The PDK used here is ASAP7 with modified .lib files: the timing, capacitance and power values were changed, while the .lef, .gds and wire RC files are unchanged. All results below are for the modified .lib, and differ from what the original PDK gives.

--- src/rtl/clk_lock_supervisor.sv ---
// ----------------------------------------------------------------------------
// clk_lock_supervisor
//
// Consumer-side supervisor for a DCM stage. The block:
//   - pulses the DCM reset,
//   - waits for LOCKED,
//   - requires LOCKED to stay high for a settle window before it raises READY,
//   - retries failed lock attempts a bounded number of times before FAIL,
//   - re-initialises the DCM when lock is lost while READY.
//
// Optional build macro: CLK_SUPERVISOR_STATUS_EN
//   When defined, synchronised STATUS[1] (CLKIN stopped) or STATUS[2]
//   (CLKFX stopped) is treated as loss of lock in SETTLE and READY.
//   When undefined, the STATUS port is present but ignored, and no STATUS
//   synchroniser is built.
//
// All outputs are flops loaded from the next-state decode, so they line up
// with the current state without any combinational path to the pins.
// ----------------------------------------------------------------------------
module clk_lock_supervisor #(
  parameter int RST_CYCLES    = 4,
  parameter int LOCK_TIMEOUT  = 65536,
  parameter int SETTLE_CYCLES = 1024,
  parameter int MAX_RETRY     = 7,
  parameter int CNT_W         = 8
) (
  input  logic             clk_i,
  input  logic             rst_n_i,
  input  logic             locked_i,
  input  logic [7:0]       status_i,
  input  logic             restart_i,
  output logic             dcm_rst_o,
  output logic             ready_o,
  output logic             fail_o,
  output logic [CNT_W-1:0] retry_cnt_o,
  output logic [CNT_W-1:0] loss_cnt_o
);

  // --------------------------------------------------------------------------
  // Shared timer sizing: it must be able to hold the largest terminal count
  // used by any state.
  // --------------------------------------------------------------------------
  localparam int TMAX_A = (RST_CYCLES > LOCK_TIMEOUT) ? RST_CYCLES : LOCK_TIMEOUT;
  localparam int TMAX   = (TMAX_A > SETTLE_CYCLES) ? TMAX_A : SETTLE_CYCLES;
  localparam int TW     = $clog2(TMAX + 1);

  // Terminal counts, pre-sized to the timer width.
  localparam logic [TW-1:0] RST_LAST    = TW'(RST_CYCLES - 1);
  localparam logic [TW-1:0] LOCK_LAST   = TW'(LOCK_TIMEOUT - 1);
  localparam logic [TW-1:0] SETTLE_LAST = TW'(SETTLE_CYCLES - 1);
  localparam logic [TW-1:0] TIMER_ONE   = TW'(1);

  localparam logic [CNT_W-1:0] RETRY_LIMIT = CNT_W'(MAX_RETRY);
  localparam logic [CNT_W-1:0] CNT_ONE     = CNT_W'(1);
  localparam logic [CNT_W-1:0] CNT_MAX     = {CNT_W{1'b1}};

  // --------------------------------------------------------------------------
  // FSM encoding
  // --------------------------------------------------------------------------
  localparam logic [2:0] ST_RST_ASSERT = 3'd0;
  localparam logic [2:0] ST_WAIT_LOCK  = 3'd1;
  localparam logic [2:0] ST_SETTLE     = 3'd2;
  localparam logic [2:0] ST_READY      = 3'd3;
  localparam logic [2:0] ST_FAIL       = 3'd4;

  // --------------------------------------------------------------------------
  // Helpers
  // --------------------------------------------------------------------------
  // Saturating increment for the loss counter: it must never wrap back to 0.
  function automatic logic [CNT_W-1:0] sat_inc(input logic [CNT_W-1:0] val);
    logic [CNT_W-1:0] res;
    if (val == CNT_MAX) begin
      res = CNT_MAX;
    end else begin
      res = val + CNT_ONE;
    end
    return res;
  endfunction

  // --------------------------------------------------------------------------
  // State and datapath registers
  // --------------------------------------------------------------------------
  logic [2:0]       state_q,   state_d;
  logic [TW-1:0]    timer_q,   timer_d;
  logic [CNT_W-1:0] retry_q,   retry_d;
  logic [CNT_W-1:0] loss_q,    loss_d;
  logic             dcm_rst_q;
  logic             ready_q;
  logic             fail_q;

  // Synchroniser stages for LOCKED.
  logic             lock_meta_q;
  logic             lock_sync_q;

  // Qualified lock views used by the FSM.
  logic             lk_s;        // synced LOCKED only
  logic             lk_run_s;    // synced LOCKED, optionally masked by STATUS
  logic             clk_stop_s;  // synced "clock stopped" indication
  logic             retry_ok_s;  // another attempt is still allowed
  logic             unused_status_s;

  // Bring the asynchronous LOCKED into the CLK domain through two flops.
  always_ff @(posedge clk_i) begin
    if (!rst_n_i) begin
      lock_meta_q <= 1'b0;
      lock_sync_q <= 1'b0;
    end else begin
      lock_meta_q <= locked_i;
      lock_sync_q <= lock_meta_q;
    end
  end

`ifdef CLK_SUPERVISOR_STATUS_EN
  // STATUS[2:1] synchroniser; bit 0 of the pair is STATUS[1], bit 1 is STATUS[2].
  logic [1:0] st_meta_q;
  logic [1:0] st_sync_q;

  // Bring the asynchronous STATUS clock-stopped flags into the CLK domain.
  always_ff @(posedge clk_i) begin
    if (!rst_n_i) begin
      st_meta_q <= 2'b00;
      st_sync_q <= 2'b00;
    end else begin
      st_meta_q <= status_i[2:1];
      st_sync_q <= st_meta_q;
    end
  end

  assign clk_stop_s      = |st_sync_q;
  assign unused_status_s = ^{status_i[7:3], status_i[0]};
`else
  // STATUS is ignored in this build; the port remains for pin compatibility.
  assign clk_stop_s      = 1'b0;
  assign unused_status_s = ^status_i;
`endif

  assign lk_s       = lock_sync_q;
  assign lk_run_s   = lock_sync_q & ~clk_stop_s;
  assign retry_ok_s = (retry_q < RETRY_LIMIT);

  // Next-state, timer and counter logic for the supervisor FSM.
  always_comb begin
    state_d = state_q;
    timer_d = timer_q;
    retry_d = retry_q;
    loss_d  = loss_q;

    if (restart_i) begin
      // RESTART wins over every other transition, but a lock loss seen in
      // READY during the same cycle is still recorded.
      state_d = ST_RST_ASSERT;
      timer_d = '0;
      retry_d = '0;
      if ((state_q == ST_READY) && !lk_run_s) begin
        loss_d = sat_inc(loss_q);
      end else begin
        loss_d = loss_q;
      end
    end else begin
      case (state_q)
        ST_RST_ASSERT: begin
          if (timer_q == RST_LAST) begin
            state_d = ST_WAIT_LOCK;
            timer_d = '0;
          end else begin
            timer_d = timer_q + TIMER_ONE;
          end
        end

        ST_WAIT_LOCK: begin
          if (lk_s) begin
            state_d = ST_SETTLE;
            timer_d = '0;
          end else if (timer_q == LOCK_LAST) begin
            // Lock timeout: retry or give up.
            timer_d = '0;
            if (retry_ok_s) begin
              retry_d = retry_q + CNT_ONE;
              state_d = ST_RST_ASSERT;
            end else begin
              state_d = ST_FAIL;
            end
          end else begin
            timer_d = timer_q + TIMER_ONE;
          end
        end

        ST_SETTLE: begin
          if (!lk_run_s) begin
            // Lock did not hold through the settle window: retry or give up.
            timer_d = '0;
            if (retry_ok_s) begin
              retry_d = retry_q + CNT_ONE;
              state_d = ST_RST_ASSERT;
            end else begin
              state_d = ST_FAIL;
            end
          end else if (timer_q == SETTLE_LAST) begin
            state_d = ST_READY;
            timer_d = '0;
            retry_d = '0;
          end else begin
            timer_d = timer_q + TIMER_ONE;
          end
        end

        ST_READY: begin
          if (!lk_run_s) begin
            // Run-time loss of lock: count it and re-initialise the DCM.
            state_d = ST_RST_ASSERT;
            timer_d = '0;
            loss_d  = sat_inc(loss_q);
          end else begin
            timer_d = '0;
          end
        end

        ST_FAIL: begin
          // Parked until RESTART or reset.
          state_d = ST_FAIL;
          timer_d = '0;
        end

        default: begin
          // Unreachable encodings recover through a fresh DCM reset.
          state_d = ST_RST_ASSERT;
          timer_d = '0;
        end
      endcase
    end
  end

  // State, counters and registered output decode.
  always_ff @(posedge clk_i) begin
    if (!rst_n_i) begin
      state_q   <= ST_RST_ASSERT;
      timer_q   <= '0;
      retry_q   <= '0;
      loss_q    <= '0;
      dcm_rst_q <= 1'b1;
      ready_q   <= 1'b0;
      fail_q    <= 1'b0;
    end else begin
      state_q   <= state_d;
      timer_q   <= timer_d;
      retry_q   <= retry_d;
      loss_q    <= loss_d;
      dcm_rst_q <= (state_d == ST_RST_ASSERT);
      ready_q   <= (state_d == ST_READY);
      fail_q    <= (state_d == ST_FAIL);
    end
  end

  assign dcm_rst_o   = dcm_rst_q;
  assign ready_o     = ready_q;
  assign fail_o      = fail_q;
  assign retry_cnt_o = retry_q;
  assign loss_cnt_o  = loss_q;

endmodule

--- config.mk ---
export PLATFORM = asap7
export DESIGN_NAME = clk_lock_supervisor
export DESIGN_NICKNAME = d
export VERILOG_FILES = /design/src/rtl/clk_lock_supervisor.sv
export SDC_FILE = /design/constraint.sdc
export NUM_CORES = 1
export LEC_CHECK = 0
export BUFFER_PORTS_ARGS = -buffer_cell BUFx2_ASAP7_75t_R
export CORE_MARGIN = 1
export CORE_UTILIZATION = 32
export CORNER = TC
export CTS_CLUSTER_DIAMETER = 30
export DETAILED_ROUTE_END_ITERATION = 6
export GPL_TIMING_DRIVEN = 0
export PLACE_DENSITY_LB_ADDON = 0.15
export SLEW_MARGIN = 20
export SYNTH_ARGS = -nofsm -noshare
export SYNTH_HDL_FRONTEND = slang
export SYNTH_SLANG_ARGS = --single-unit
export TC_NLDM_LIB_FILES = /design/modified/asap7sc7p5t_AO_RVT_TT_nldm_211120.lib /design/modified/asap7sc7p5t_INVBUF_RVT_TT_nldm_220122.lib /design/modified/asap7sc7p5t_OA_RVT_TT_nldm_211120.lib /design/modified/asap7sc7p5t_SIMPLE_RVT_TT_nldm_211120.lib /design/modified/asap7sc7p5t_SEQ_RVT_TT_nldm_220123.lib
--- constraint.sdc ---
# times in ps, capacitances in fF
create_clock -name clk_i -period 280 [get_ports clk_i]
set_input_delay 42 -clock clk_i [delete_from_list [all_inputs] [get_ports clk_i]]
set_output_delay 42 -clock clk_i [all_outputs]
set_load 2 [all_outputs]
--- asap7_excerpts/config.mk ---
# From asap7/config.mk (excerpt)
# The design's config.mk overrides what is set with ?=.
export DONT_USE_CELLS          = *x1p*_ASAP7* *xp*_ASAP7*
export DONT_USE_CELLS          += SDF* ICG*
export MIN_ROUTING_LAYER       ?= M2
export MIN_CLK_ROUTING_LAYER   ?= M4
export MAX_ROUTING_LAYER       ?= M7
--- asap7_excerpts/tech.lef ---
# From asap7/lef/asap7_tech_1x_201209.lef (excerpt)
LAYER M2
  TYPE ROUTING ;
  DIRECTION HORIZONTAL ;
  WIDTH 0.018 ;
  PITCH 0.045 0.036 ;
END M2
LAYER M3
  TYPE ROUTING ;
  DIRECTION VERTICAL ;
  PITCH 0.036 ;
  WIDTH 0.018 ;
END M3
LAYER M4
  TYPE ROUTING ;
  DIRECTION HORIZONTAL ;
  PITCH 0.048 ;
  WIDTH 0.024 ;
END M4
LAYER M5
  TYPE ROUTING ;
  DIRECTION VERTICAL ;
  PITCH 0.048 ;
  WIDTH 0.024 ;
END M5
LAYER M6
  TYPE ROUTING ;
  DIRECTION HORIZONTAL ;
  PITCH 0.064 ;
  WIDTH 0.032 ;
END M6
LAYER M7
  TYPE ROUTING ;
  DIRECTION VERTICAL ;
  PITCH 0.064 ;
  WIDTH 0.032 ;
  TYPE ROUTING ;
  DIRECTION VERTICAL ;
END M7
# From asap7/lef/asap7sc7p5t_28_R_1x_220121a.lef (excerpt)
SITE asap7sc7p5t
  CLASS CORE ;
  SIZE 0.054 BY 0.270 ;
END asap7sc7p5t
--- asap7_excerpts/setRC.tcl ---
# From asap7/setRC.tcl (excerpt)
# kohm/um and fF/um, for estimates until the routed wires are extracted.
set_layer_rc -layer M2 -resistance 4.62311E-02 -capacitance 1.84542E-01
set_layer_rc -layer M3 -resistance 3.63251E-02 -capacitance 1.53955E-01
set_layer_rc -layer M4 -resistance 2.03083E-02 -capacitance 1.89434E-01
set_layer_rc -layer M5 -resistance 1.93005E-02 -capacitance 1.71593E-01
set_layer_rc -layer M6 -resistance 1.18619E-02 -capacitance 1.76146E-01
set_layer_rc -layer M7 -resistance 1.25311E-02 -capacitance 1.47030E-01
set_wire_rc -signal -resistance 3.23151E-02 -capacitance 1.73323E-01
set_wire_rc -clock -resistance 5.13971E-02 -capacitance 1.44549E-01
--- asap7_excerpts/modified/cells.lib ---
/* modified .lib: these are not the original PDK's values */
/* Excerpt of the modified library that the flow read. It holds, for a selection of cell families,
   the type with the most total area after synthesis of the first run. It also covers part of the
   worst setup path after synthesis of the first run. Some of that path's arcs have their delay
   table, with only the index points near the path's slews and loads. Where several tables fit an
   arc's edges, the slowest sets its delay; tables that set no delay on this path are left out. The
   other tables are samples, cut to their first index points. All files have the units and
   conditions of the first. Other cells, attributes and tables are omitted. */
/* /design/modified/asap7sc7p5t_AO_RVT_TT_nldm_211120.lib (modified) */
library (asap7sc7p5t_AO_RVT_TT_nldm_211120) {
  delay_model : table_lookup;
  capacitive_load_unit (1,ff);
  leakage_power_unit : "1pW";
  time_unit : "1ps";
  voltage_unit : "1V";
  nom_voltage : 0.7;
  lu_table_template (delay_template_7x7_x1) {
    variable_1 : input_net_transition;
    variable_2 : total_output_net_capacitance;
  }
  cell (AO221x1_ASAP7_75t_R) {
    area : 0.1458;
    leakage_power () {
      value : 235.622;
    }
    pin (Y) {
      direction : output;
      function : "(A1 * A2) + (B1 * B2) + (C)";
      timing () {
        related_pin : "A1";
        timing_sense : positive_unate;
        timing_type : combinational;
        cell_rise (delay_template_7x7_x1) {
          index_1 ("5, 10, 20");
          index_2 ("0.72, 1.44, 2.88");
          values ( \
            "18.8423, 21.6426, 26.4438", \
            "19.9026, 22.7004, 27.5012", \
            "22.3037, 25.108, 29.8956" \
          );
        }
      }
    }
    pin (A1) {
      direction : input;
      capacitance : 0.533258;
    }
    pin (A2) {
      direction : input;
      capacitance : 0.494495;
    }
    pin (B1) {
      direction : input;
      capacitance : 0.585155;
    }
    pin (B2) {
      direction : input;
      capacitance : 0.547998;
    }
    pin (C) {
      direction : input;
      capacitance : 0.544274;
    }
  }
}
/* /design/modified/asap7sc7p5t_INVBUF_RVT_TT_nldm_220122.lib (modified) */
library (asap7sc7p5t_INVBUF_RVT_TT_nldm_211120) {
  lu_table_template (delay_template_7x7_x1) {
    variable_1 : input_net_transition;
    variable_2 : total_output_net_capacitance;
  }
  cell (BUFx6f_ASAP7_75t_R) {
    area : 0.1458;
    leakage_power () {
      value : 634.372;
    }
    pin (Y) {
      direction : output;
      function : "A";
      timing () {
        related_pin : "A";
        timing_sense : positive_unate;
        timing_type : combinational;
        cell_fall (delay_template_7x7_x1) {
          index_1 ("10, 20, 40");
          index_2 ("2.88, 5.76, 11.52");
          values ( \
            "21.3998, 24.1228, 28.6814", \
            "25.7251, 28.4095, 32.9685", \
            "33.0012, 35.8188, 40.5362" \
          );
        }
      }
    }
    pin (A) {
      direction : input;
      capacitance : 1.05853;
    }
  }
  cell (INVx1_ASAP7_75t_R) {
    area : 0.04374;
    leakage_power () {
      value : 57.2979;
    }
    pin (Y) {
      direction : output;
      function : "!A";
      timing () {
        related_pin : "A";
        timing_sense : negative_unate;
        timing_type : combinational;
        cell_rise (delay_template_7x7_x1) {
          index_1 ("5, 10, 20");
          index_2 ("0.72, 1.44, 2.88");
          values ( \
            "6.00922, 8.56189, 13.5507", \
            "7.56844, 10.1058, 15.0622", \
            "10.0861, 13.2837, 18.4132" \
          );
        }
      }
    }
    pin (A) {
      direction : input;
      capacitance : 0.613729;
    }
  }
}
/* /design/modified/asap7sc7p5t_OA_RVT_TT_nldm_211120.lib (modified) */
library (asap7sc7p5t_OA_RVT_TT_nldm_211120) {
  lu_table_template (delay_template_7x7_x1) {
    variable_1 : input_net_transition;
    variable_2 : total_output_net_capacitance;
  }
  cell (OA21x2_ASAP7_75t_R) {
    area : 0.10206;
    leakage_power () {
      value : 168.931;
    }
    pin (Y) {
      direction : output;
      function : "(A1 * B) + (A2 * B)";
      timing () {
        related_pin : "A1";
        timing_sense : positive_unate;
        timing_type : combinational;
        cell_rise (delay_template_7x7_x1) {
          index_1 ("5, 10, 20");
          index_2 ("1.44, 2.88, 5.76");
          values ( \
            "17.6693, 20.7587, 26.1207", \
            "18.9433, 22.0306, 27.386", \
            "21.7164, 24.7567, 30.1216" \
          );
        }
      }
    }
    pin (A1) {
      direction : input;
      capacitance : 0.64898;
    }
    pin (A2) {
      direction : input;
      capacitance : 0.684322;
    }
    pin (B) {
      direction : input;
      capacitance : 0.670005;
    }
  }
}
/* /design/modified/asap7sc7p5t_SIMPLE_RVT_TT_nldm_211120.lib (modified) */
library (asap7sc7p5t_SIMPLE_RVT_TT_nldm_211120) {
  lu_table_template (delay_template_7x7_x1) {
    variable_1 : input_net_transition;
    variable_2 : total_output_net_capacitance;
  }
  power_lut_template (power_template_7x7_x1) {
    variable_1 : input_transition_time;
    variable_2 : total_output_net_capacitance;
  }
  cell (AND2x2_ASAP7_75t_R) {
    area : 0.08748;
    pin (Y) {
      direction : output;
      function : "(A * B)";
      timing () {
        related_pin : "B";
        timing_sense : positive_unate;
        timing_type : combinational;
        cell_rise (delay_template_7x7_x1) {
          index_1 ("5, 10");
          index_2 ("1.44, 2.88");
          values ( \
            "16.867, 20.0097", \
            "18.3065, 21.4432" \
          );
        }
      }
    }
    pin (A) {
      direction : input;
      capacitance : 0.372161;
    }
    pin (B) {
      direction : input;
      capacitance : 0.405268;
    }
  }
  cell (AND3x1_ASAP7_75t_R) {
    area : 0.08748;
    leakage_power () {
      value : 114.866;
    }
    pin (Y) {
      direction : output;
      function : "(A * B * C)";
      internal_power () {
        related_pin : "C";
        rise_power (power_template_7x7_x1) {
          index_1 ("5, 10, 20");
          index_2 ("0.72, 1.44");
          values ( \
            "0.0721123, 0.075258", \
            "0.069741, 0.0727425", \
            "0.066245, 0.0689683" \
          );
        }
      }
    }
    pin (A) {
      direction : input;
      capacitance : 0.454111;
    }
    pin (B) {
      direction : input;
      capacitance : 0.425822;
    }
    pin (C) {
      direction : input;
      capacitance : 0.425263;
    }
  }
  cell (NAND2x1_ASAP7_75t_R) {
    area : 0.08748;
    leakage_power () {
      value : 119.519;
    }
    pin (Y) {
      direction : output;
      function : "(!A) + (!B)";
      timing () {
        related_pin : "A";
        timing_sense : negative_unate;
        timing_type : combinational;
        cell_rise (delay_template_7x7_x1) {
          index_1 ("5, 10, 20");
          index_2 ("0.72, 1.44");
          values ( \
            "8.61299, 11.0733", \
            "10.0368, 12.5778", \
            "13.0731, 15.5662" \
          );
        }
      }
    }
    pin (A) {
      direction : input;
      capacitance : 0.782245;
    }
    pin (B) {
      direction : input;
      capacitance : 0.782361;
    }
  }
  cell (NOR2x1_ASAP7_75t_R) {
    area : 0.08748;
    leakage_power () {
      value : 107.502;
    }
    pin (Y) {
      direction : output;
      function : "(!A * !B)";
      timing () {
        related_pin : "A";
        timing_sense : negative_unate;
        timing_type : combinational;
        cell_rise (delay_template_7x7_x1) {
          index_1 ("5, 10, 20");
          index_2 ("0.72, 1.44, 2.88");
          values ( \
            "12.4398, 16.2004, 23.6087", \
            "14.4552, 18.2454, 25.6922", \
            "17.655, 21.8725, 29.3593" \
          );
        }
      }
    }
    pin (A) {
      direction : input;
      capacitance : 1.04141;
    }
    pin (B) {
      direction : input;
      capacitance : 1.05787;
    }
  }
  cell (OR3x1_ASAP7_75t_R) {
    area : 0.08748;
    leakage_power () {
      value : 176.828;
    }
    pin (Y) {
      direction : output;
      function : "(A) + (B) + (C)";
      timing () {
        related_pin : "A";
        timing_sense : positive_unate;
        timing_type : combinational;
        cell_fall (delay_template_7x7_x1) {
          index_1 ("5, 10, 20, 40");
          index_2 ("0.72, 1.44, 2.88");
          values ( \
            "27.8055, 31.6876, 38.1027", \
            "28.9284, 32.8118, 39.2065", \
            "32.0284, 35.9023, 42.2892", \
            "37.9383, 41.8999, 48.3558" \
          );
        }
      }
      timing () {
        related_pin : "C";
        timing_sense : positive_unate;
        timing_type : combinational;
        cell_fall (delay_template_7x7_x1) {
          index_1 ("10, 20");
          index_2 ("0.72, 1.44, 2.88, 5.76");
          values ( \
            "31.3999, 35.2845, 41.7107, 52.7942", \
            "33.6555, 37.5346, 43.9343, 55.054" \
          );
        }
      }
      internal_power () {
        related_pin : "C";
        rise_power (power_template_7x7_x1) {
          index_1 ("5, 10");
          index_2 ("0.72, 1.44");
          values ( \
            "0.0946664, 0.0986272", \
            "0.0911761, 0.0950632" \
          );
        }
      }
    }
    pin (A) {
      direction : input;
      capacitance : 0.496868;
    }
    pin (B) {
      direction : input;
      capacitance : 0.464572;
    }
    pin (C) {
      direction : input;
      capacitance : 0.464812;
    }
  }
  cell (OR4x1_ASAP7_75t_R) {
    area : 0.10206;
    pin (Y) {
      direction : output;
      function : "(A) + (B) + (C) + (D)";
      timing () {
        related_pin : "A";
        timing_sense : positive_unate;
        timing_type : combinational;
        cell_fall (delay_template_7x7_x1) {
          index_1 ("10, 20, 40");
          index_2 ("0.72, 1.44, 2.88");
          values ( \
            "35.148, 39.5432, 46.6827", \
            "37.6646, 42.0696, 49.1807", \
            "43.8558, 48.2296, 55.2851" \
          );
        }
      }
    }
    pin (A) {
      direction : input;
      capacitance : 0.500787;
    }
    pin (B) {
      direction : input;
      capacitance : 0.463558;
    }
    pin (C) {
      direction : input;
      capacitance : 0.460133;
    }
    pin (D) {
      direction : input;
      capacitance : 0.476475;
    }
  }
  cell (XNOR2x2_ASAP7_75t_R) {
    area : 0.16038;
    leakage_power () {
      value : 354.805;
    }
    pin (Y) {
      direction : output;
      function : "(A * B) + (!A * !B)";
    }
    pin (A) {
      direction : input;
      capacitance : 0.904569;
    }
    pin (B) {
      direction : input;
      capacitance : 0.874524;
    }
  }
  cell (XOR2x2_ASAP7_75t_R) {
    area : 0.16038;
    pin (Y) {
      direction : output;
      function : "(A * !B) + (!A * B)";
      timing () {
        related_pin : "B";
        timing_sense : negative_unate;
        timing_type : combinational;
        when : "A";
        cell_rise (delay_template_7x7_x1) {
          index_1 ("10, 20, 40");
          index_2 ("1.44, 2.88, 5.76");
          values ( \
            "25.0207, 27.7878, 32.5254", \
            "27.5498, 30.3165, 35.0683", \
            "31.8395, 34.6543, 39.4029" \
          );
        }
      }
    }
    pin (A) {
      direction : input;
      capacitance : 0.856378;
    }
    pin (B) {
      direction : input;
      capacitance : 0.903989;
    }
  }
}
/* /design/modified/asap7sc7p5t_SEQ_RVT_TT_nldm_220123.lib (modified) */
library (asap7sc7p5t_SEQ_RVT_TT_nldm_220123) {
  lu_table_template (delay_template_7x7) {
    variable_1 : input_net_transition;
    variable_2 : total_output_net_capacitance;
  }
  power_lut_template (passive_power_template_7x1) {
    variable_1 : input_transition_time;
  }
  cell (DFFHQNx1_ASAP7_75t_R) {
    area : 0.2916;
    leakage_power () {
      value : 450.285;
    }
    pin (QN) {
      direction : output;
      function : "IQN";
      timing () {
        related_pin : "CLK";
        timing_sense : non_unate;
        timing_type : rising_edge;
        cell_fall (delay_template_7x7) {
          index_1 ("5, 10");
          index_2 ("0.72, 1.44");
          values ( \
            "49.9362, 55.692", \
            "51.8488, 57.6032" \
          );
        }
      }
    }
    pin (CLK) {
      direction : input;
      capacitance : 0.545946;
      internal_power () {
        when : "(!D * !QN)";
        fall_power (passive_power_template_7x1) {
          index_1 ("5, 10");
          values ( \
            "0.504977, 0.501956" \
          );
        }
      }
    }
    pin (D) {
      direction : input;
      capacitance : 0.642645;
    }
    ff (IQN,IQNN) {
      clocked_on : "CLK";
      next_state : "!D";
    }
  }
}
(results with the modified .lib)
==> The excerpt's cells in the synthesized netlist of the first run <==
{ "synth_cells_by_type": {"columns": ["cell", "count", "total_area_um2"], "rows": [
  ["DFFHQNx1", 40, 11.664],
  ["AND3x1", 20, 1.750],
  ["OR3x1", 16, 1.400],
  ["INVx1", 28, 1.225],
  ["NAND2x1", 13, 1.137],
  ["AND2x2", 12, 1.050],
  ["OA21x2", 10, 1.021],
  ["XNOR2x2", 6, 0.962],
  ["OR4x1", 9, 0.919],
  ["NOR2x1", 10, 0.875],
  ["XOR2x2", 3, 0.481],
  ["BUFx6f", 3, 0.437],
  ["AO221x1", 2, 0.292],
  ["other types (18)", 43, 5.030],
  ["total", 215, 28.241]
]} }

==> Slew, load and delay along the worst setup path after synthesis of the first run <==
Ideal clock, no wire load.
{ "synth_launch": {"path_kind": "register to register", "launch_clock_arrival_ps": 0.0} }
{ "synth_path_arcs": {"columns": ["cell", "arc", "edge_in_out", "in_slew_ps", "fanout", "load_cap_fF", "cell_delay_ps", "out_arrival_ps"], "rows": [
  ["DFFHQNx1", "CLK to QN", "rise to fall", 0.0, 1, 1.06, 50.7, 50.7],
  ["BUFx6f", "A to Y", "fall to fall", 23.8, 6, 4.54, 28.7, 79.4],
  ["OR4x1", "A to Y", "fall to fall", 12.3, 1, 1.06, 37.8, 117.2],
  ["BUFx6f", "A to Y", "fall to fall", 18.3, 9, 6.15, 28.0, 145.2],
  ["OR3x1", "A to Y", "fall to fall", 14.3, 1, 1.06, 32.1, 177.2],
  ["BUFx6f", "A to Y", "fall to fall", 15.8, 8, 6.28, 27.0, 204.3],
  ["OR3x1", "C to Y", "fall to fall", 14.4, 3, 2.47, 40.8, 245.1],
  ["XOR2x2", "B to Y", "fall to rise", 26.0, 1, 0.41, 26.8, 271.9],
  ["AND2x2", "B to Y", "rise to rise", 6.5, 1, 0.64, 15.5, 287.5]
]} }
{ "synth_path_end": {"t_arrival_ps": 287.5, "required_time_ps": 263.0, "slack_ps": -24.5} }

(results with the modified .lib)
==> results of run 1 <==
cell usage in the layout (no fill, tap or decap), types with 8 or more instances in the layout:
| cell type | n |
|---|---|
| OA21x2 | 10 |
| DFFHQNx1 | 40 |
| NAND2x1 | 13 |
| INVx1 | 27 |
| AND3x1 | 20 |
| OR4x1 | 9 |
| OR3x1 | 13 |
| BUFx3 | 27 |
| AND2x2 | 8 |
| NOR2x1 | 9 |
| BUFx2 | 30 |
per-layer routing:
| metal | vias to the layer above | track usage (%) |
|---|---|---|
| M1 | 852 | - |
| M2 | 1087 | 11.1 |
| M3 | 57 | 9.44 |
| M4 | 18 | 1.92 |
| M5 | 0 | 1.49 |
| M6 | 0 | 0 |
| M7 | - | 0 |
tightest hold or removal path, stage by stage:
cell     delay, ps
BUFx2           18
INVx1            8
NAND2x1         17
AO31x2          14
flip-flops by register name, summed over array words and instances, names as in the netlist:
name and cells:
dcm_rst_o 1, lk_s 1, lock_meta_q 1, loss_cnt_o 8, ready_o 1, retry_cnt_o 8, state_q 3, timer_q 17
timing repair:
action | CTS | global route
pin swaps | 8 | 8
setup buffers | 12 | 16
hold endpoints to repair | 7 | 1
gates cloned | 0 | 1
resized for setup | 4 | 8
hold buffers | 2 | 1
endpoints found under the setup margin | 29 | 24
cell usage after synthesis, types with 2 or more instances:
| library cell | number | share of area, % |
|---|---|---|
| INVx1 | 28 | 4.3 |
| AO221x1 | 2 | 1.0 |
| AND2x2 | 12 | 3.7 |
| AND4x1 | 7 | 2.5 |
| OR3x1 | 16 | 5.0 |
| OAI21x1 | 6 | 2.5 |
| OA211x2 | 3 | 1.2 |
| OR2x2 | 7 | 2.2 |
| OR5x1 | 2 | 0.83 |
| OA21x2 | 10 | 3.6 |
| AND3x1 | 20 | 6.2 |
| AOI21x1 | 2 | 0.83 |
| XOR2x2 | 3 | 1.7 |
| OR4x1 | 9 | 3.3 |
| AO21x1 | 3 | 0.93 |
| NOR2x1 | 10 | 3.1 |
| NOR3x1 | 2 | 1.1 |
| NAND2x1 | 13 | 4.0 |
| DFFHQNx1 | 40 | 41 |
| BUFx2 | 2 | 0.52 |
| XNOR2x2 | 6 | 3.4 |
| BUFx6f | 3 | 1.5 |
cell families after synthesis:
kind of cell / Yosys count
AO/OA/AOI/OAI: 31
XOR/XNOR: 9
buffers and inverters: 34
flip-flops: 40
AND/OR/NAND/NOR: 101
path summary, 6_finish.rpt:
check,startpoint,end,slack (ps),cells after the start
min reg2reg,lock_meta_q$_SDFF_PN0_,lk_s$_SDFF_PN0_,58,1
min,restart_i,dcm_rst_o$_SDFF_PN1_,3,4
max,timer_q[4]$_SDFF_PP0_,retry_cnt_o[1]$_SDFFE_PP0P_,-6,6
max reg2reg,timer_q[4]$_SDFF_PP0_,retry_cnt_o[1]$_SDFFE_PP0P_,-6,6
where the power goes:
group / switching (mW) / leakage, nW / internal [mW]
clock network: 0.0621 / 1.31 / 0.0437
registers: 0.000539 / 17.2 / 0.148
logic: 0.00568 / 39.6 / 0.00543
layout make-up:
cell class                      count  area, sq um
Fill cell                         458         50.3
Multi-Input combinational cell    141         15.0
Sequential cell                    40         11.7
Timing Repair Buffer               53         4.49
Tap cell                           68         1.98
Inverter                           28         1.24
Clock buffer                        7        0.656
Buffer                              3        0.306
Clock inverter                      1        0.102
per-stage QoR:
stage | util [%] | TNS, ps | power, mW
2_1_floorplan | - | -240 | 0.163
3_3_place_gp | 37.3 | -663 | 0.165
3_5_place_dp | 37.3 | -718 | 0.165
4_1_cts | 39.7 | -377 | 0.266
5_1_grt | 41.3 | -80.2 | 0.272
6_report | 41.3 | -12.3 | 0.266
==> run_results.csv, run 1 <==
group,metric,value,unit
status,outcome,"finished with violations",
status,violations,"negative setup slack",
layout,final_cells,341,
place,dp_cells,304,
timing,relSlewSlack,80.8,%
drt,drc_errors,0,
drt,wl_per_cell,1.47,um
synthesis,synthesis.instances,215,
global_route,grt_usage,4.91,%
critical_path,path_max_fanout,4,
clocking,clk_pin_slew,53,ps
power_and_ir_drop,power.leakage,58.1,nW
floorplan,die_h,11.4,um
critical_path,start_kind,"flip-flop",
global_route,overflow,0,
critical_path,crit_buf_inv,1,
clocking,h-tree-depth,2,
synthesis,synth_comb_area_leader,"simple AND/OR/NAND/NOR gates",
timing,setup_viol,3,
floorplan,core_area,85.8,sq um
layout,fin_area,35.5,sq um
layout,drive_above_1_share,41.8,%
drt,drt_first_pass_iters,3,
place,dpl_cell_area,32.0,sq um
clocking,cts_buffers,5,
floorplan,io_pins,31,
critical_path,end_kind,"flip-flop",
critical_path,cp.required,333,ps
drt,wl_m2,221,um
global_route,grt_pass1_wl,814,um
clocking,clockRootBuffer,"BUFx2",
timing,hold_viol,0,
floorplan,die-area,130,sq um
drt,drtIter0Drc,37,
floorplan,rows,34,
timing,drv_slew,0,
synthesis,ys_async_sr_fraction,0,%
clocking,clock_sinks,40,
timing,min_period,286,ps
floorplan,die_x,11.4,um
drt,totalWireLength,500,um
place,hpwl,348,um
synthesis,ys_seq_elements,40,
drt,routed.top_layer,"M5",
synthesis,synth_compound_area_share,13.6,%
layout,antenna_cells,0,
drt,routed_via_density,5.91,
floorplan,start_util,32.9,%
global_route,grt_max_degree,13,
power_and_ir_drop,ir_drop,0.00179,V
synthesis,synth_xor_area_share,5.11,%
place,pre_cts_ws,-49.8,ps
critical_path,arrival,339,ps
drt,vias,2014,
timing,min_period_over_period,102,%
min_path,hold_path_class,"input port to flip-flop",
synthesis,syn_area,28.2,sq um
synthesis,synth-simple-area-share,33.3,%
layout,nets,284,
critical_path,path_class,"flip-flop to flip-flop",
critical_path,crit_top_cell,"OR4x1",
synthesis,ys.warnings.count,1,
timing,fin_skew,7.11,ps
synthesis,synth_ff_type,"DFFHQNx1",
synthesis,syn-num-nets,227,
critical_path,cp_top_family,"simple AND/OR/NAND/NOR gates",
power_and_ir_drop,power_density,7490,mW/mm^2
drt,drtAntennaViolNets,0,
timing,fmax,3490,MHz
timing,holdWs,3.27,ps
drt,m4WireLength,27,um
clocking,clk_latency,69,ps
timing,worstMarginPinSlew,61.5,ps
flow_run,cap_violations,0,
critical_path,worstPathCellList,"OR4x1 > OR3x2 > BUFx6f > AND2x4 > OR4x1 > AOI211x1",
global_route,first_global_vias,1927,
synthesis,synth_cell_types,31,
timing,setup_slack,-6.22,ps
place,numPortBuffers,21,
critical_path,critPathSlowestCell,"DFFHQNx1",
synthesis,ys_seq_area_share,41.3,%
synthesis,synthAdderAreaFrac,0,%
clocking,cts_tree,"done",
critical_path,crit_path_max_incr_delay,71,ps
layout,synthToLayoutAreaGrowth,25.6,%
clocking,cts_buffer_depth,2,
place,globalplace.congestion,0.518,
synthesis,syn_area_per_cell,0.131,sq um
drt,wl_m3,235,um
timing,rsz0062_at_grt,"true",
No activity file was read; power rests on OpenSTA's default activity.
==> run 2: changes to the inputs <==
- SKIP_LAST_GASP: not set -> 1
(results with the modified .lib)
==> run 2 against run 1 <==
The flow still finishes with violations (negative setup slack). Total power shrank 0.12%. Flip-flop and latch count is the same. Count of clock-buffer cells in the layout is the same. Critical path type unchanged. Critical endpoint unchanged.
==> run_results.csv, run 2 (synthesis results as in run 1) <==
group,metric,value,unit
layout,drive_above_1_share,41.8,%
global_route,grt_pass1_wl,814,um
drt,drt_first_pass_iters,2,
place,dpl_cell_area,32.0,sq um
critical_path,crit_buf_inv,1,
timing,setup_slack,-7.20,ps
layout,regMostFlops,"timer_q",
layout,final_common_cell,"DFFHQNx1",
drt,totalWireLength,501,um
critical_path,cp.required,333,ps
timing,rsz0062_at_grt,"true",
global_route,grt_max_degree,13,
layout,final_util,41.3,%
layout,multi_input_area,15.0,sq um
place,hpwl,348,um
timing,drv_slew,0,
critical_path,start_kind,"flip-flop",
timing,fmax,3480,MHz
power_and_ir_drop,ir_drop,0.00179,V
critical_path,crit_top_cell,"OR4x1",
floorplan,rows,34,
layout,layout_common_cells,"40 x DFFHQNx1, 31 x BUFx2, 27 x INVx1, 27 x BUFx3, 20 x AND3x1",
flow_run,cap_violations,0,
clocking,clockRootBuffer,"BUFx2",
timing,relSlewSlack,80.7,%
critical_path,crit_path_max_incr_delay,71,ps
floorplan,core_area,85.8,sq um
timing,worstMarginPinSlew,61.8,ps
status,outcome,"finished with violations",
drt,drtAntennaViolNets,0,
timing,fin_skew,7.24,ps
global_route,m4_usage,1.92,%
clocking,h-tree-depth,2,
clocking,clk_pin_slew,52,ps
global_route,m3_usage,9.44,%
critical_path,worstPathCellList,"OR4x1 > OR3x2 > BUFx6f > AND2x4 > OR4x1 > AOI211x1",
global_route,grt_usage,4.91,%
drt,routed_via_density,5.96,
floorplan,io_pins,31,
layout,largest_register_ff_count,17,
clocking,cts_buffers,5,
timing,min_period_over_period,103,%
power_and_ir_drop,power_density,7490,mW/mm^2
place,pre_cts_ws,-49.8,ps
global_route,first_global_vias,1927,
critical_path,path_max_fanout,4,
floorplan,die-area,130,sq um
timing,hold_viol,0,
critical_path,path_class,"flip-flop to flip-flop",
power_and_ir_drop,power.leakage,57.9,nW
drt,wl_per_cell,1.47,um
critical_path,end_kind,"flip-flop",
min_path,hold_path_class,"input port to flip-flop",
global_route,overflow,0,
critical_path,critPathSlowestCell,"DFFHQNx1",
place,numPortBuffers,21,
layout,nets,284,
layout,synthToLayoutAreaGrowth,25.4,%
place,globalplace.congestion,0.518,
critical_path,arrival,340,ps
floorplan,start_util,32.9,%
clocking,cts_tree,"done",
global_route,grt_busiest_layer,"M2",
clocking,cts_buffer_depth,2,
drt,drtIter0Drc,33,
layout,antenna_cells,0,
clocking,clk_latency,69,ps
timing,setup_viol,4,
floorplan,die_x,11.4,um
floorplan,die_h,11.4,um
layout,fillers,460,
drt,drc_errors,0,
drt,vias,2032,
layout,fin_area,35.4,sq um
timing,min_period,287,ps
clocking,clock_sinks,40,
global_route,grt_use_m2,11.1,%
status,violations,"negative setup slack",
critical_path,cp_top_family,"simple AND/OR/NAND/NOR gates",
layout,regArea,11.7,sq um
==> run 2: final cells by class <==
type                            count  area share, %
Buffer                              3          0.823
Clock buffer                        7           1.85
Clock inverter                      1          0.288
Timing Repair Buffer               53           12.6
Sequential cell                    40           32.9
Multi-Input combinational cell    141           42.4
Inverter                           28           3.50
Tap cell                           68           5.60
==> run 2: tightest hold or removal path, delay by kind of cell <==
kind / cells / cell delay (ps)
compound gates: 1 / 14
buf+inv: 2 / 25
simple gates: 1 / 17
==> run 2: per-stage QoR <==
step                      power, mW  hold slack (ps)  TNS (ps)  cells
after global routing          0.272             3.06     -84.4    341
after detailed placement      0.165             58.7      -718    304
final                         0.265             3.40     -13.5    341
after CTS                     0.266            0.301      -377    326
after global placement        0.165             58.4      -663    304
after floorplan               0.163             45.1      -240    215
==> run 2: metal layers <==
metal | routed length, um | part of all wire (%)
M2 | 222 | 44
M3 | 237 | 47
M4 | 25 | 5.0
M5 | 16 | 3.2
M6 | 0 | 0
M7 | 0 | 0
==> run 2: final timing paths <==
check	end	from	depth (start not counted)	slack, ps
worst max-delay path	retry_cnt_o[1]$_SDFFE_PP0P_	timer_q[4]$_SDFF_PP0_	6	-7
worst min-delay path	dcm_rst_o$_SDFF_PN1_	restart_i	4	3
worst max register to register	retry_cnt_o[1]$_SDFFE_PP0P_	timer_q[4]$_SDFF_PP0_	6	-7
worst min register to register	lk_s$_SDFF_PN0_	lock_meta_q$_SDFF_PN0_	1	58
==> run 2: timing repair <==
item | 4_1_cts | 5_1_grt
resized for setup | 4 | 6
pin swaps | 8 | 8
hold buffers | 2 | 1
setup endpoints to repair | 29 | 24
endpoints found under the hold margin | 7 | 1
gates cloned | 0 | 1
setup buffers | 12 | 16
==> run 2: report_power, final <==
group	internal (mW)	leakage [nW]	switching [mW]
Sequential	0.148	17.2	0.000540
Combinational	0.00536	39.4	0.00564
Clock	0.0437	1.31	0.0620
==> run 3: changes to the inputs <==
- BUFFER_PORTS_ARGS: -buffer_cell BUFx2_ASAP7_75t_R -> not set
- DONT_BUFFER_PORTS: not set -> 1
- SLEW_MARGIN: 20 -> 10
(results with the modified .lib)
==> run 3 against run 2 <==
Largest cell class unchanged. Global-route usage increased by 0.096 points. Die area unchanged. Critical path depth decreased by 1. Critical path type unchanged. Total power decreased by 0.72%. The run still ends with negative setup slack unresolved. Setup slack improved by 5.7 ps. Cell count decreased by 3.8%. Highest routed layer unchanged. Clock skew increased by 0.22 ps. Utilization decreased by 0.88 points.
==> run_results.csv, run 3 (synthesis results as in run 1) <==
group,metric,value,unit
status,outcome,"finished with violations",
status,violations,"negative setup slack",
global_route,grt_pass1_wl,820,um
timing,min_period_over_period,101,%
power_and_ir_drop,p_total,0.263,mW
timing,holdWs,18.0,ps
drt,drt_first_pass_iters,2,
power_and_ir_drop,ir_drop,0.00197,V
drt,vias,2017,
clocking,clk_latency,69,ps
floorplan,die-area,130,sq um
clocking,clock_sinks,40,
clocking,cts_buffer_depth,2,
layout,fillers,453,
timing,setup_slack,-1.47,ps
place,hpwl,344,um
clocking,cts_buffers,5,
drt,wl_per_cell,1.59,um
timing,fmax,3550,MHz
critical_path,arrival,334,ps
drt,m4WireLength,31,um
clocking,clockRootBuffer,"BUFx2",
layout,synthToLayoutAreaGrowth,22.7,%
critical_path,cp.required,332,ps
layout,drive_above_1_share,39.6,%
timing,min_period,281,ps
global_route,grt_max_degree,13,
clocking,clk_pin_slew,53,ps
drt,wl_m3,245,um
drt,drc_errors,0,
timing,fin_tns_setup,-2.38,ps
floorplan,die_h,11.4,um
timing,setup_viol,2,
floorplan,io_pins,31,
flow_run,cap_violations,0,
layout,final_common_cell,"DFFHQNx1",
place,pre_cts_ws,-47.2,ps
layout,antenna_cells,0,
min_path,hold_path_class,"input port to flip-flop",
layout,layout_common_cells,"39 x DFFHQNx1, 33 x BUFx3, 27 x INVx1",
drt,wl_m2,224,um
floorplan,die_x,11.4,um
power_and_ir_drop,power.leakage,55.4,nW
floorplan,core_area,85.8,sq um
floorplan,rows,34,
critical_path,start_kind,"flip-flop",
timing,hold_viol,0,
place,globalplace.congestion,0.516,
clocking,cts_tree,"done",
global_route,overflow,0,
critical_path,path_max_fanout,5,
power_and_ir_drop,power_density,7600,mW/mm^2
timing,fin_skew,7.46,ps
critical_path,end_kind,"flip-flop",
clocking,h-tree-depth,2,
layout,nets,271,
timing,drv_slew,0,
timing,rsz0062_at_grt,"true",
timing,relSlewSlack,80.0,%
global_route,first_global_vias,1843,
layout,largest_register_ff_count,17,
place,numPortBuffers,0,
timing,worstMarginPinSlew,64.0,ps
drt,routed_via_density,6.15,
drt,drtAntennaViolNets,0,
drt,drtIter0Drc,85,
drt,totalWireLength,521,um
global_route,grt_usage,5.01,%
critical_path,path_class,"flip-flop to flip-flop",
layout,regMostFlops,"timer_q",
floorplan,start_util,32.9,%
-- run 3: metal layers --
metal | vias up | track usage [%] | part of all wire, %
M7 | - | 0 | 0
M3 | 69 | 9.80 | 47
M1 | 825 | - | -
M5 | 0 | 1.99 | 3.8
M6 | 0 | 0 | 0
M2 | 1103 | 10.9 | 43
M4 | 20 | 1.82 | 6.0
-- run 3: metrics by stage --
stage | cells | cell area [sq um] | utilization [%]
after global placement | 283 | 30.5 | 35.5
after CTS | 311 | 33.2 | 38.7
final | 328 | 34.7 | 40.4
after global routing | 328 | 34.7 | 40.4
after detailed placement | 283 | 30.5 | 35.5
after floorplan | 215 | 28.5 | -
-- run 3: path summary, 6_finish.rpt --
kind,startpoint,endpoint,slack [ps],cells past startpoint
max,timer_q[7]$_SDFF_PP0_,ready_o$_SDFF_PN0_,-1,5
min,rst_n_i,loss_cnt_o[1]$_SDFFE_PN0P_,18,3
max reg2reg,timer_q[7]$_SDFF_PP0_,ready_o$_SDFF_PN0_,-1,5
min reg2reg,lock_meta_q$_SDFF_PN0_,lk_s$_SDFF_PN0_,58,1
-- run 3: timing repair --
item | CTS | global route
cloned | 1 | 0
hold buffers | 5 | 1
setup endpoints to repair | 29 | 30
setup buffers | 14 | 20
hold endpoints to repair | 14 | 1
gates resized for setup | 9 | 5
pin swaps | 9 | 13
-- run 3: cell type report --
type                            instances  area [sq um]  area share (%)
Clock inverter                          2         0.146           0.421
Multi-Input combinational cell        141          15.2            43.9
Timing Repair Buffer                   41          3.62            10.4
Buffer                                  2         0.219           0.631
Clock buffer                            6         0.569            1.64
Tap cell                               68          1.98            5.72
Inverter                               28          1.24            3.58
Sequential cell                        40          11.7            33.7
-- run 3: power breakdown --
group | leakage (nW) | switching (mW) | internal (mW)
clock | 1.18 | 0.0634 | 0.0391
sequential | 17.3 | 0.000535 | 0.148
combinational | 36.9 | 0.00606 | 0.00617
total | 55.4 | 0.0700 | 0.193
-- run 3: worst max-delay path, cell delays in order, from the launching register on --
cell and delay, ps:
DFFHQNx1 73, OR4x1 56, OR3x2 50, OR3x2 43, AND4x2 23, NOR3x1 20
